--- config.mk ---
export PLATFORM = ihp-sg13g2
export DESIGN_NAME = smg_scan_multi
export DESIGN_NICKNAME = d
export VERILOG_FILES = /design/src/rtl/smg_pkg.sv /design/src/rtl/smg_seg_decode.sv /design/src/rtl/smg_scan_multi.sv
export SDC_FILE = /design/constraint.sdc
export NUM_CORES = 1
export LEC_CHECK = 0
export BUFFER_PORTS_ARGS = -buffer_cell sg13g2_buf_4
export CAP_MARGIN = 20
export CORE_MARGIN = 20
export CORE_UTILIZATION = 58
export DETAILED_ROUTE_END_ITERATION = 16
export PLACE_DENSITY = 0.8
export REMOVE_ABC_BUFFERS = 1
export SYNTH_ARGS = -nofsm -noshare
export SYNTH_HDL_FRONTEND = slang
export SYNTH_HIERARCHICAL = 1
export SYNTH_SLANG_ARGS = --single-unit
--- constraint.sdc ---
create_clock -name clk -period 2 [get_ports clk]
set_input_delay 0.1 -clock clk [delete_from_list [all_inputs] [get_ports clk]]
set_output_delay 0.1 -clock clk [all_outputs]
set_load 0.01 [all_outputs]
--- src/rtl/smg_pkg.sv ---
// Shared types and helpers for the multi-digit seven-segment scan controller:
// segment type, hex-to-segment table and the output polarity helper.
package smg_pkg;

    typedef logic [7:0] seg_t;  // {dp,g,f,e,d,c,b,a}, active-high internally

    localparam seg_t SEG_BLANK = 8'h00;

    function automatic logic [6:0] hex_to_seg(input logic [3:0] nib);
        logic [6:0] s;
        case (nib)
            4'h0:    s = 7'h3F;
            4'h1:    s = 7'h06;
            4'h2:    s = 7'h5B;
            4'h3:    s = 7'h4F;
            4'h4:    s = 7'h66;
            4'h5:    s = 7'h6D;
            4'h6:    s = 7'h7D;
            4'h7:    s = 7'h07;
            4'h8:    s = 7'h7F;
            4'h9:    s = 7'h6F;
            4'hA:    s = 7'h77;
            4'hB:    s = 7'h7C;
            4'hC:    s = 7'h39;
            4'hD:    s = 7'h5E;
            4'hE:    s = 7'h79;
            default: s = 7'h71;
        endcase
        return s;
    endfunction

    function automatic seg_t apply_seg_pol(input seg_t seg, input bit active_low);
        return active_low ? ~seg : seg;
    endfunction

endpackage

--- src/rtl/smg_seg_decode.sv ---
// Combinational hex nibble + decimal point to active-high segment pattern.
module smg_seg_decode
    import smg_pkg::*;
(
    input  logic [3:0] nibble_i,
    input  logic       dp_i,
    output seg_t       seg_o
);

    assign seg_o = {dp_i, hex_to_seg(nibble_i)};

endmodule

--- src/rtl/smg_scan_multi.sv ---
// Multi-digit seven-segment scan controller: frame-synchronous load, leading-zero
// blanking, PWM dimming and dead-time between digit slots, registered outputs.
module smg_scan_multi
    import smg_pkg::*;
#(
    parameter int NUM_DIGITS     = 4,
    parameter int CLK_DIV        = 50000,
    parameter int DEAD_CYC       = 2,
    parameter int DIM_BITS       = 4,
    parameter int SEG_ACTIVE_LOW = 1,
    parameter int DIG_ACTIVE_LOW = 1
) (
    input  logic                    clk,
    input  logic                    rst,
    input  logic [4*NUM_DIGITS-1:0] digit_data,
    input  logic [NUM_DIGITS-1:0]   dp_en,
    input  logic                    lz_blank,
    input  logic                    load,
    input  logic [DIM_BITS-1:0]     brightness,
    output logic [NUM_DIGITS-1:0]   column_scan_signal,
    output logic [7:0]              row_scan_signal,
    output logic                    frame_done,
    output logic                    busy
);

    localparam int SLOT_W = (CLK_DIV > 2) ? $clog2(CLK_DIV) : 1;
    localparam int IDX_W  = $clog2(NUM_DIGITS);
    localparam int IDX_N  = 1 << IDX_W;

    localparam logic [SLOT_W-1:0]     SLOT_LAST = SLOT_W'(CLK_DIV - 1);
    localparam logic [SLOT_W-1:0]     SLOT_DEAD = SLOT_W'(DEAD_CYC);
    localparam logic [IDX_W-1:0]      IDX_LAST  = IDX_W'(NUM_DIGITS - 1);
    localparam logic [NUM_DIGITS-1:0] COL_INV   = {NUM_DIGITS{DIG_ACTIVE_LOW != 0}};
    localparam bit                    SEG_LOW   = (SEG_ACTIVE_LOW != 0);

    logic [SLOT_W-1:0]       slot_q, slot_d;
    logic [IDX_W-1:0]        idx_q, idx_d;
    logic [DIM_BITS-1:0]     pwm_q;
    logic [4*NUM_DIGITS-1:0] stage_data_q, shad_data_q;
    logic [NUM_DIGITS-1:0]   stage_dp_q, shad_dp_q;
    logic                    stage_lz_q, shad_lz_q;
    logic                    pending_q, pending_d;
    logic [NUM_DIGITS-1:0]   col_q, col_d;
    seg_t                    row_q, seg_d, dec_seg;
    logic                    frame_done_q;

    logic                    slot_wrap, frame_wrap, pwm_on, col_act;
    logic [3:0]              nib_arr [IDX_N];
    logic [IDX_N-1:0]        dp_vec;
    logic [IDX_N-1:0]        blank_vec;
    logic                    blank_run;

    // ---------------- scan timing ----------------
    assign slot_wrap  = (slot_q >= SLOT_LAST);
    assign frame_wrap = slot_wrap && (idx_q >= IDX_LAST);

    always_comb begin
        slot_d = slot_wrap ? '0 : slot_q + SLOT_W'(1);
        idx_d  = idx_q;
        if (slot_wrap) begin
            idx_d = (idx_q >= IDX_LAST) ? '0 : idx_q + IDX_W'(1);
        end else if (idx_q > IDX_LAST) begin
            idx_d = '0;
        end
    end

    always_ff @(posedge clk or posedge rst) begin
        if (rst) begin
            slot_q       <= '0;
            idx_q        <= '0;
            pwm_q        <= '0;
            frame_done_q <= 1'b0;
        end else begin
            slot_q       <= slot_d;
            idx_q        <= idx_d;
            pwm_q        <= pwm_q + DIM_BITS'(1);
            frame_done_q <= frame_wrap;
        end
    end

    // ---------------- staging / shadow ----------------
    // Pending data is only applied at the frame wrap; a load on that same cycle
    // refreshes staging and keeps pending set for the following frame.
    always_comb begin
        pending_d = pending_q;
        if (load) begin
            pending_d = 1'b1;
        end else if (frame_wrap) begin
            pending_d = 1'b0;
        end
    end

    always_ff @(posedge clk or posedge rst) begin
        if (rst) begin
            stage_data_q <= '0;
            stage_dp_q   <= '0;
            stage_lz_q   <= 1'b0;
            shad_data_q  <= '0;
            shad_dp_q    <= '0;
            shad_lz_q    <= 1'b0;
            pending_q    <= 1'b0;
        end else begin
            if (frame_wrap && pending_q) begin
                shad_data_q <= stage_data_q;
                shad_dp_q   <= stage_dp_q;
                shad_lz_q   <= stage_lz_q;
            end
            if (load) begin
                stage_data_q <= digit_data;
                stage_dp_q   <= dp_en;
                stage_lz_q   <= lz_blank;
            end
            pending_q <= pending_d;
        end
    end

    // ---------------- digit mux and blanking ----------------
    for (genvar gi = 0; gi < IDX_N; gi++) begin : g_digit
        if (gi < NUM_DIGITS) begin : g_real
            assign nib_arr[gi] = shad_data_q[4*gi +: 4];
            assign dp_vec[gi]  = shad_dp_q[gi];
        end else begin : g_pad
            assign nib_arr[gi] = 4'h0;
            assign dp_vec[gi]  = 1'b0;
        end
    end

    // A digit is blanked while it and every digit above it are zero with no dp.
    always_comb begin
        blank_vec = '0;
        blank_run = shad_lz_q;
        for (int i = NUM_DIGITS - 1; i >= 1; i--) begin
            blank_run    = blank_run && (shad_data_q[4*i +: 4] == 4'h0) && !shad_dp_q[i];
            blank_vec[i] = blank_run;
        end
    end

    smg_seg_decode u_decode (
        .nibble_i (nib_arr[idx_q]),
        .dp_i     (dp_vec[idx_q]),
        .seg_o    (dec_seg)
    );

    // ---------------- output stage ----------------
    assign pwm_on  = (pwm_q < brightness) || (&brightness);
    assign col_act = (slot_q >= SLOT_DEAD) && pwm_on && !blank_vec[idx_q];

    always_comb begin
        col_d = col_act ? (NUM_DIGITS'(1) << idx_q) : '0;
        seg_d = blank_vec[idx_q] ? SEG_BLANK : dec_seg;
    end

    always_ff @(posedge clk or posedge rst) begin
        if (rst) begin
            col_q <= COL_INV;
            row_q <= apply_seg_pol(SEG_BLANK, SEG_LOW);
        end else begin
            col_q <= col_d ^ COL_INV;
            row_q <= apply_seg_pol(seg_d, SEG_LOW);
        end
    end

    assign column_scan_signal = col_q;
    assign row_scan_signal    = row_q;
    assign frame_done         = frame_done_q;
    assign busy               = pending_q;

endmodule

==> flow_metrics.tcl, run 1 <==
set metrics [dict create \
    io_buffers 41 \
    grt_pass1_wl_um 15600 \
    drt-initial-drc-count 139 \
    setup_viol 0 \
    yosysSeqAreaShare 0.588 \
    clock_sinks 78 \
    antenna_left 0 \
    cts_tree "built" \
    final_nets 429 \
    slowest_delay_ps 300 \
    period_share 0.782 \
    cts_buffers 17 \
    clockRootBuffer "buf_4" \
    synthCells 304 \
    p_leak_uw 0.243 \
    drv_fanout 1 \
    powerDensity_mw_per_mm2 409 \
    place_ws_ps 495 \
    path_buf_inv 1 \
    post-route-min-period_ps 1560 \
    max-vdd-ir-drop_mv 3.48 \
    die_height_um 146 \
    cap_viol_max_count 0 \
    critPathLaunchType "register" \
    vias_per_cell 5.85 \
    clock_skew_ps 5.01 \
    routedWlPerCell_um 23.7 \
    cts_setup_buffers 0 \
    violations "fanout limit" \
    worstHoldStart "brightness[3]" \
    fp.dieW_um 146 \
    slew_headroom 0.878 \
    worstPathCellList "nand4_1 -> nand3_1 -> and4_1 -> and4_1 -> buf_1 -> mux2_1" \
    clk_latency_ps 330 \
    finalHoldViolCount 0 \
    yosys_warnings 4 \
    worst_path_most_repeated_cell "and4_1" \
    cp_top_family "simple AND/OR/NAND/NOR gates" \
    htree_levels 4 \
    synthDistinctLibCells 32 \
    critical_path.startpoint "slot_q[0]" \
    insertedDiodeCount 0 \
    rsz0062_at_grt "no" \
    grt.overflow.total 0 \
    crit_type "reg2reg" \
    post-place-cells 359 \
    first_pass_iters 4 \
    core_area_mm2 0.0108 \
    hold_path.class "in2reg" \
    synth_area_leaders "dfrbpq_1 (59%), mux2_1 (12%), nor2_1 (3.2%)" \
    status "finished with violations" \
    vias 2347 \
    cp-end-kind "register" \
    yosys.area.top_type "dfrbpq_1" \
    routabilityCongestion 0.502 \
    synth_seq_cells 78 \
    drt_wl_total_um 9510 \
    area_delta_synth_final_pct 21.6 \
    synth_most_common_cell "dfrbpq_1" \
    initial_core_util 0.603 \
    syn_area_mm2 0.00650 \
    grt_max_degree 17 \
    fillerInstances 437 \
    layout.cells.non_filler 401 \
    design.die.area_mm2 0.0213 \
    fmaxAchievable_ghz 0.639 \
    cp.arrival_ps 1770 \
    worst_path_max_delay_cell "and4_1" \
    synth_ff_type "dfrbpq_1" \
    required_ps 2210 \
    ios 42 \
    tap_cells 0 \
    tightest_slew_ps 306 \
    layout-drive-gt1-share 0.157 \
    final.setup.tns_ps 0 \
    dp_hpwl_um 6910 \
    finalWorstSetupSlack_ps 436 \
    avgSynthCellArea_um2 21.4 \
    drc 0 \
    yosys.area.top_type_share 0.588 \
    post_cts_resize_count 0 \
    grt_usage 0.0646 \
    drv_slew 0 \
    netlist_top_cells_count "dfrbpq_1 (78), mux2_1 (42), nor2_1 (29)" \
    cts_buffer_depth 2 \
    cp_max_fo 8 \
    clk_pin_slew_ps 30 \
    fp-row-count 27 \
    grt_pass1_vias 2460 \
    antenna_found_initial 0 \
    holdWs_ps 78.2 \
    timing.rr.start "slot_q[0]" \
]
[layout by cell type, fill, tap and decap left out, drive strengths merged, types with 6 or more instances in the layout]
cell type	instances
xor2	8
o21ai	9
inv	25
nor2	30
a21oi	8
buf	85
nor4	6
nor2b	12
mux2	42
dlygate4sd3	23
and2	7
nand2b	6
xnor2	11
dfrbpq	78
nand2	15
nand4	6
[worst paths after layout]
kind                                         end  slack [ps]  cells after the start
max                               shad_data_q[2]         440                      6
min                        column_scan_signal[1]          80                      4
max reg2reg                       shad_data_q[2]         440                      6
min reg2reg                             pwm_q[3]         300                      1
max in group asynchronous         shad_data_q[8]        1330                      5
min in group asynchronous        stage_data_q[3]         210                      3
[through the flow]
stage | total power [uW] | cell area (um2) | util
2_1_floorplan | 2190 | 6330 | -
3_3_place_gp | 2240 | 7120 | 0.661
3_5_place_dp | 2240 | 7120 | 0.661
4_1_cts | 3250 | 7900 | 0.733
5_1_grt | 3320 | 7900 | 0.733
6_report | 3230 | 7900 | 0.733
[power breakdown]
| group | switching, uW | internal, uW | total (uW) |
|---|---|---|---|
| clock | 374 | 605 | 979 |
| sequential | 15.4 | 2110 | 2130 |
| combinational | 41.6 | 82.0 | 124 |
| total | 431 | 2800 | 3230 |
[layer usage]
layer   wire length, um  global-route usage
Metal3             4080              0.0980
Metal5                0                   0
Metal4              124            0.000649
Metal2             5300               0.169
[logic make-up (layout without fill, tap and decap cells)]
family,after synthesis,after routing,synth area share
simple gates,99,99,0.138
buf+inv,36,133,0.0455
flops,78,78,0.588
mux,47,47,0.147
compound gates,25,25,0.0396
xor+xnor,19,19,0.0424
[flip-flops by register name, summed over array words and instances, names as in the netlist, 2 cells and up]
| name | cells |
|---|---|
| shad_data_q | 16 |
| slot_q | 16 |
| stage_data_q | 16 |
| row_scan_signal | 8 |
| column_scan_signal | 4 |
| dp_vec | 4 |
| pwm_q | 4 |
| stage_dp_q | 4 |
| idx_q | 2 |
[tightest hold or removal path, stage by stage]
cell and delay (ps):
buf_4 60, inv_1 30, a221oi_1 110, and2_1 80
[area by class of cell]
| cell class | count | area (um2) | share of cell area |
|---|---|---|---|
| Clock buffer | 17 | 392 | 0.0496 |
| Clock inverter | 2 | 10.9 | 0.00138 |
| Inverter | 23 | 125 | 0.0158 |
| Multi-Input combinational cell | 190 | 2380 | 0.302 |
| Sequential cell | 78 | 3820 | 0.484 |
| Timing Repair Buffer | 91 | 1170 | 0.148 |
[timing repair]
item	CTS	global route
setup endpoints to repair	0	0
hold buffers	23	0
hold endpoints to repair	21	0
Power figures use the tool's default switching activity.
==> run 2, diff against run 1 <==
--- a/config.mk
+++ b/config.mk
@@ -8,9 +8,9 @@
 export BUFFER_PORTS_ARGS = -buffer_cell sg13g2_buf_4
 export CAP_MARGIN = 20
 export CORE_MARGIN = 20
-export CORE_UTILIZATION = 58
+export CORE_UTILIZATION = 52
 export DETAILED_ROUTE_END_ITERATION = 16
-export PLACE_DENSITY = 0.8
+export PLACE_DENSITY = 0.75
 export REMOVE_ABC_BUFFERS = 1
 export SYNTH_ARGS = -nofsm -noshare
 export SYNTH_HDL_FRONTEND = slang
==> constraint.sdc (replaced) <==
create_clock -name clk -period 1.31 [get_ports clk]
set_input_delay 0.0655 -clock clk [delete_from_list [all_inputs] [get_ports clk]]
set_output_delay 0.0655 -clock clk [all_outputs]
set_load 0.01 [all_outputs]
==> run 2 against run 1 <==
  * The flow still finishes with violations (fanout limit)
  * First-iteration DRC count decreased by 4.3%
  * Combinational power increased by 60%
  * Total power increased by 53%
  * Final area increased by 3.7%
  * Routed wire length increased by 9.6%
  * Setup slack got worse by 380 ps
  * Global-route usage about the same
  * Critical endpoint is now shad_data_q[8]
==> flow_metrics.tcl, run 2 (synthesized netlist as in run 1, its figures left out) <==
set metrics [dict create \
    holdWs_ps 55.2 \
    layout_commonest_cell "dfrbpq_1" \
    worst_path_max_delay_cell "and4_2" \
    htree_levels 4 \
    cts_buffers 17 \
    io_buffers 41 \
    critPathLaunchType "register" \
    drt_wl_total_um 10400 \
    clk_pin_slew_ps 30 \
    drv_fanout 1 \
    routedWlPerCell_um 24.2 \
    p_int_uw 4280 \
    route.metal3.wl_um 4390 \
    vias 2488 \
    wl_metal4_um 118 \
    p_leak_uw 0.293 \
    grt_max_degree 17 \
    grt_usage 0.0650 \
    drc 0 \
    design.die.area_mm2 0.0230 \
    violations "fanout limit" \
    cts_tree "built" \
    period_share 0.957 \
    drt-initial-drc-count 133 \
    first_pass_iters 4 \
    powerDensity_mw_per_mm2 604 \
    layout.cells.non_filler 430 \
    slew_headroom 0.893 \
    cap_viol_max_count 0 \
    slowest_delay_ps 250 \
    layout-drive-gt1-share 0.181 \
    post-route-min-period_ps 1250 \
    routabilityCongestion 0.513 \
    clockRootBuffer "buf_4" \
    dp_hpwl_um 7580 \
    tap_cells 0 \
    insertedDiodeCount 0 \
    fp-row-count 28 \
    ios 42 \
    finalHoldViolCount 0 \
    antenna_found_initial 0 \
    clock_sinks 78 \
    p_seq_frac 0.657 \
    hold_path.class "in2async" \
    worstPathCellList "nand4_1 -> nand3_1 -> and4_1 -> and4_2 -> buf_2 -> mux2_1" \
    max-vdd-ir-drop_mv 6.51 \
    required_ps 1530 \
    grt_pass1_vias 2712 \
    antenna_left 0 \
    die_height_um 152 \
    final_nets 458 \
    cp.arrival_ps 1470 \
    switching_share 0.135 \
    vias_per_cell 5.79 \
    wl_metal2_um 5910 \
    clkPwrFrac 0.303 \
    fmaxAchievable_ghz 0.798 \
    clock_skew_ps 6.34 \
    crit_type "reg2reg" \
    tightest_slew_ps 268 \
    p_sw_uw 667 \
    drv_slew 0 \
    status "finished with violations" \
    top_layer "Metal4" \
    area_delta_synth_final_pct 26.1 \
    core_area_mm2 0.0118 \
    initial_core_util 0.551 \
    cts_buffer_depth 2 \
    grt.overflow.total 0 \
    p_comb_frac 0.040 \
    rsz0062_at_grt "yes" \
    final_cell_mix "dfrbpq_1 (78), mux2_1 (42), buf_4 (42), buf_1 (42), nor2_1 (29)" \
    grt_pass1_wl_um 17100 \
    cp_max_fo 6 \
    setup_viol 0 \
    clk_latency_ps 340 \
    cp-end-kind "register" \
    top_regs "shad_data_q (16), slot_q (16), stage_data_q (16)" \
    fp.dieW_um 152 \
    post-place-cells 384 \
]
[run 2: final timing paths]
path | start | to | slack (ps) | cells past startpoint
max | slot_q[2] | shad_data_q[8] | 60 | 6
min | rst | column_scan_signal[2] | 60 | 2
max reg2reg | slot_q[2] | shad_data_q[8] | 60 | 6
min reg2reg | pwm_q[3] | pwm_q[3] | 290 | 1
max in group asynchronous | rst | slot_q[12] | 810 | 4
min in group clk | brightness[3] | column_scan_signal[2] | 60 | 4
[run 2: critical path, delay by kind of cell, from the launching register on]
family / cells / cell delay (ps)
flip-flops: 1 / 190
AND/OR/NAND/NOR: 4 / 670
buffers and inverters: 1 / 130
multiplexers: 1 / 150
[run 2: layer usage]
| metal | vias up | global-route usage |
|---|---|---|
| Metal5 | - | 0 |
| Metal4 | 0 | 0 |
| Metal3 | 29 | 0.0967 |
| Metal2 | 1094 | 0.172 |
| Metal1 | 1365 | - |
[run 2: power groups by stage]
| stage | clock, uW | combinational, uW | sequential (uW) |
|---|---|---|---|
| final | 1500 | 198 | 3250 |
| after global routing | 1620 | 213 | 3250 |
| after CTS | 1520 | 195 | 3250 |
| after detailed placement | 0 | 145 | 3280 |
| after global placement | 0 | 141 | 3280 |
| after floorplan | 0 | 68.8 | 3280 |
[run 2: cell type report]
type                    instances  area (um2)
inverters                      23         125
fillers                       502        3590
multi-input cells             190        2410
clock inverters                 2        10.9
repair buffers                120        1440
flip-flops and latches         78        3820
clock buffers                  17         392
[run 2: repair_timing]
item	in CTS	in global routing
endpoints found under the setup margin	19	34
hold endpoints to repair	21	0
setup buffers	0	3
resized for setup	1	4
hold buffers	24	0
pin swaps	0	3
gates cloned	0	0
[run 2: per-stage QoR]
step	util	power, uW	setup TNS [ps]	area [um2]	setup WS, ps
after floorplan	-	3350	-35240	6330	-497
after global placement	0.624	3420	0	7350	35.7
after detailed placement	0.624	3430	-322	7350	-27.4
after CTS	0.691	4970	0	8150	5.26
after global routing	0.695	5090	-8.12	8190	-5.63
final	0.695	4950	0	8190	56.3
==> run 3, diff against run 2 <==
--- a/config.mk
+++ b/config.mk
@@ -10,7 +10,7 @@
 export CORE_MARGIN = 20
 export CORE_UTILIZATION = 52
 export DETAILED_ROUTE_END_ITERATION = 16
-export PLACE_DENSITY = 0.75
+export PLACE_DENSITY = 0.77
 export REMOVE_ABC_BUFFERS = 1
 export SYNTH_ARGS = -nofsm -noshare
 export SYNTH_HDL_FRONTEND = slang
==> run 3 against run 2 <==
  * The run still ends with fanout limit unresolved
  * Register-to-register slack about the same
  * Flip-flop and latch count unchanged
  * Routed wire length down 3.7%
  * Fmax up 0.77%
  * Total power about the same
  * Hold slack worse by 5.1 ps
  * Clock power about the same
  * Utilization down 0.52 points
  * Die area unchanged
  * Critical path depth unchanged
  * Final cell count down 1.9%
  * Count of clock-buffer cells in the layout unchanged
  * Critical path type unchanged
==> flow_metrics.tcl, run 3 (synthesized netlist as in run 1, its figures left out) <==
set metrics [dict create \
    cp_max_fo 6 \
    multiInputGateArea_mm2 0.00241 \
    stdcell_area_mm2 0.00813 \
    cts_tree "built" \
    drv_fanout 1 \
    grt_max_degree 17 \
    final_nets 450 \
    grt_pass1_vias 2645 \
    top_regs "shad_data_q (16), slot_q (16), stage_data_q (16)" \
    drt_wl_total_um 10000 \
    dp_hpwl_um 7320 \
    slowest_delay_ps 220 \
    crit_type "reg2reg" \
    powerDensity_mw_per_mm2 609 \
    initial_core_util 0.551 \
    drc 0 \
    core_area_mm2 0.0118 \
    fp.dieW_um 152 \
    placed_area_mm2 0.00726 \
    routedWlPerCell_um 23.8 \
    layout-drive-gt1-share 0.173 \
    clk_latency_ps 330 \
    clock_skew_ps 3.29 \
    setup_viol 0 \
    final_cell_mix "dfrbpq_1 (76), buf_4 (44), mux2_1 (42)" \
    fillerInstances 497 \
    layout_commonest_cell "dfrbpq_1" \
    holdWs_ps 50.0 \
    rsz0062_at_grt "yes" \
    required_ps 1520 \
    slew_headroom 0.895 \
    violations "fanout limit" \
    antenna_found_initial 0 \
    cts_buffer_depth 2 \
    regArea_mm2 0.00382 \
    post-route-min-period_ps 1240 \
    drv_slew 0 \
    htree_levels 4 \
    tap_cells 0 \
    hold_path.class "in2async" \
    tightest_slew_ps 264 \
    io_buffers 41 \
    max-vdd-ir-drop_mv 15.3 \
    reg2regPathDepth 6 \
    fp-row-count 28 \
    period_share 0.950 \
    worstPathCellList "nand4_1 -> nand3_1 -> and4_1 -> and4_2 -> buf_4 -> mux2_1" \
    clk_pin_slew_ps 30 \
    critPathLaunchType "register" \
    ios 42 \
    antenna_left 0 \
    post-route-util 0.690 \
    grt.overflow.total 0 \
    area_delta_synth_final_pct 25.1 \
    clockRootBuffer "buf_4" \
    insertedDiodeCount 0 \
    grt_pass1_wl_um 16200 \
    fmaxAchievable_ghz 0.804 \
    p_leak_uw 0.296 \
    cts_buffers 17 \
    drt-initial-drc-count 120 \
    first_pass_iters 4 \
    vias 2441 \
    cp.arrival_ps 1450 \
    clock_sinks 78 \
    cp-end-kind "register" \
    worst_path_max_delay_cell "and4_2" \
    finalHoldViolCount 0 \
    die_height_um 152 \
    cap_viol_max_count 0 \
    design.die.area_mm2 0.0230 \
    grt_usage 0.0612 \
    vias_per_cell 5.78 \
    routabilityCongestion 0.522 \
    status "finished with violations" \
]
[run 3: through the flow]
stage | setup slack [ps] | setup TNS (ps) | total power (uW) | cells
6_report | 65.9 | 0 | 4950 | 422
5_1_grt | -47.2 | -501 | 5080 | 422
4_1_cts | 5.61 | 0 | 4980 | 421
3_5_place_dp | 6.87 | 0 | 3420 | 377
3_3_place_gp | 21.3 | 0 | 3420 | 377
2_1_floorplan | -497 | -35240 | 3350 | 291
[run 3: layout make-up]
class | instances | area share
sequential | 78 | 0.470
multi-input combinational | 190 | 0.296
timing repair buffer | 112 | 0.169
clock buffer | 17 | 0.0482
inverter | 23 | 0.0154
clock inverter | 2 | 0.00134
[run 3: repair_timing]
| item | in CTS | in global routing |
|---|---|---|
| hold buffers | 25 | 0 |
| setup buffers | 0 | 1 |
| pin swaps | 0 | 2 |
| hold endpoints to repair | 21 | 0 |
| resized for setup | 1 | 8 |
| setup endpoints to repair | 2 | 25 |
[run 3: final timing paths]
check,slack [ps],endpoint,start
worst min register to register,300,pwm_q[3],pwm_q[3]
worst min-delay path,50,slot_q[3],rst
worst max register to register,70,shad_data_q[1],slot_q[2]
min in group clk,60,column_scan_signal[1],brightness[3]
max in group asynchronous,800,shad_data_q[9],rst
worst max-delay path,70,shad_data_q[1],slot_q[2]
[run 3: where the power goes]
| part | internal, uW | switching (uW) | total [uW] |
|---|---|---|---|
| Sequential | 3230 | 21.8 | 3250 |
| Clock | 923 | 584 | 1510 |
| Combinational | 133 | 65.4 | 198 |
| Total | 4280 | 671 | 4950 |
[run 3: per-layer routing]
layer,share of wire,wire (um),global-route usage
Metal2,0.55,5480,0.157
Metal3,0.44,4420,0.0950
Metal4,0.014,141,0
Metal5,0,0,0
[run 3: critical path, delay by kind of cell (launching register included)]
family | cells | cell delay (ps)
muxes | 1 | 170
buffers and inverters | 1 | 140
and+or+nand+nor | 4 | 640
DFF | 1 | 180
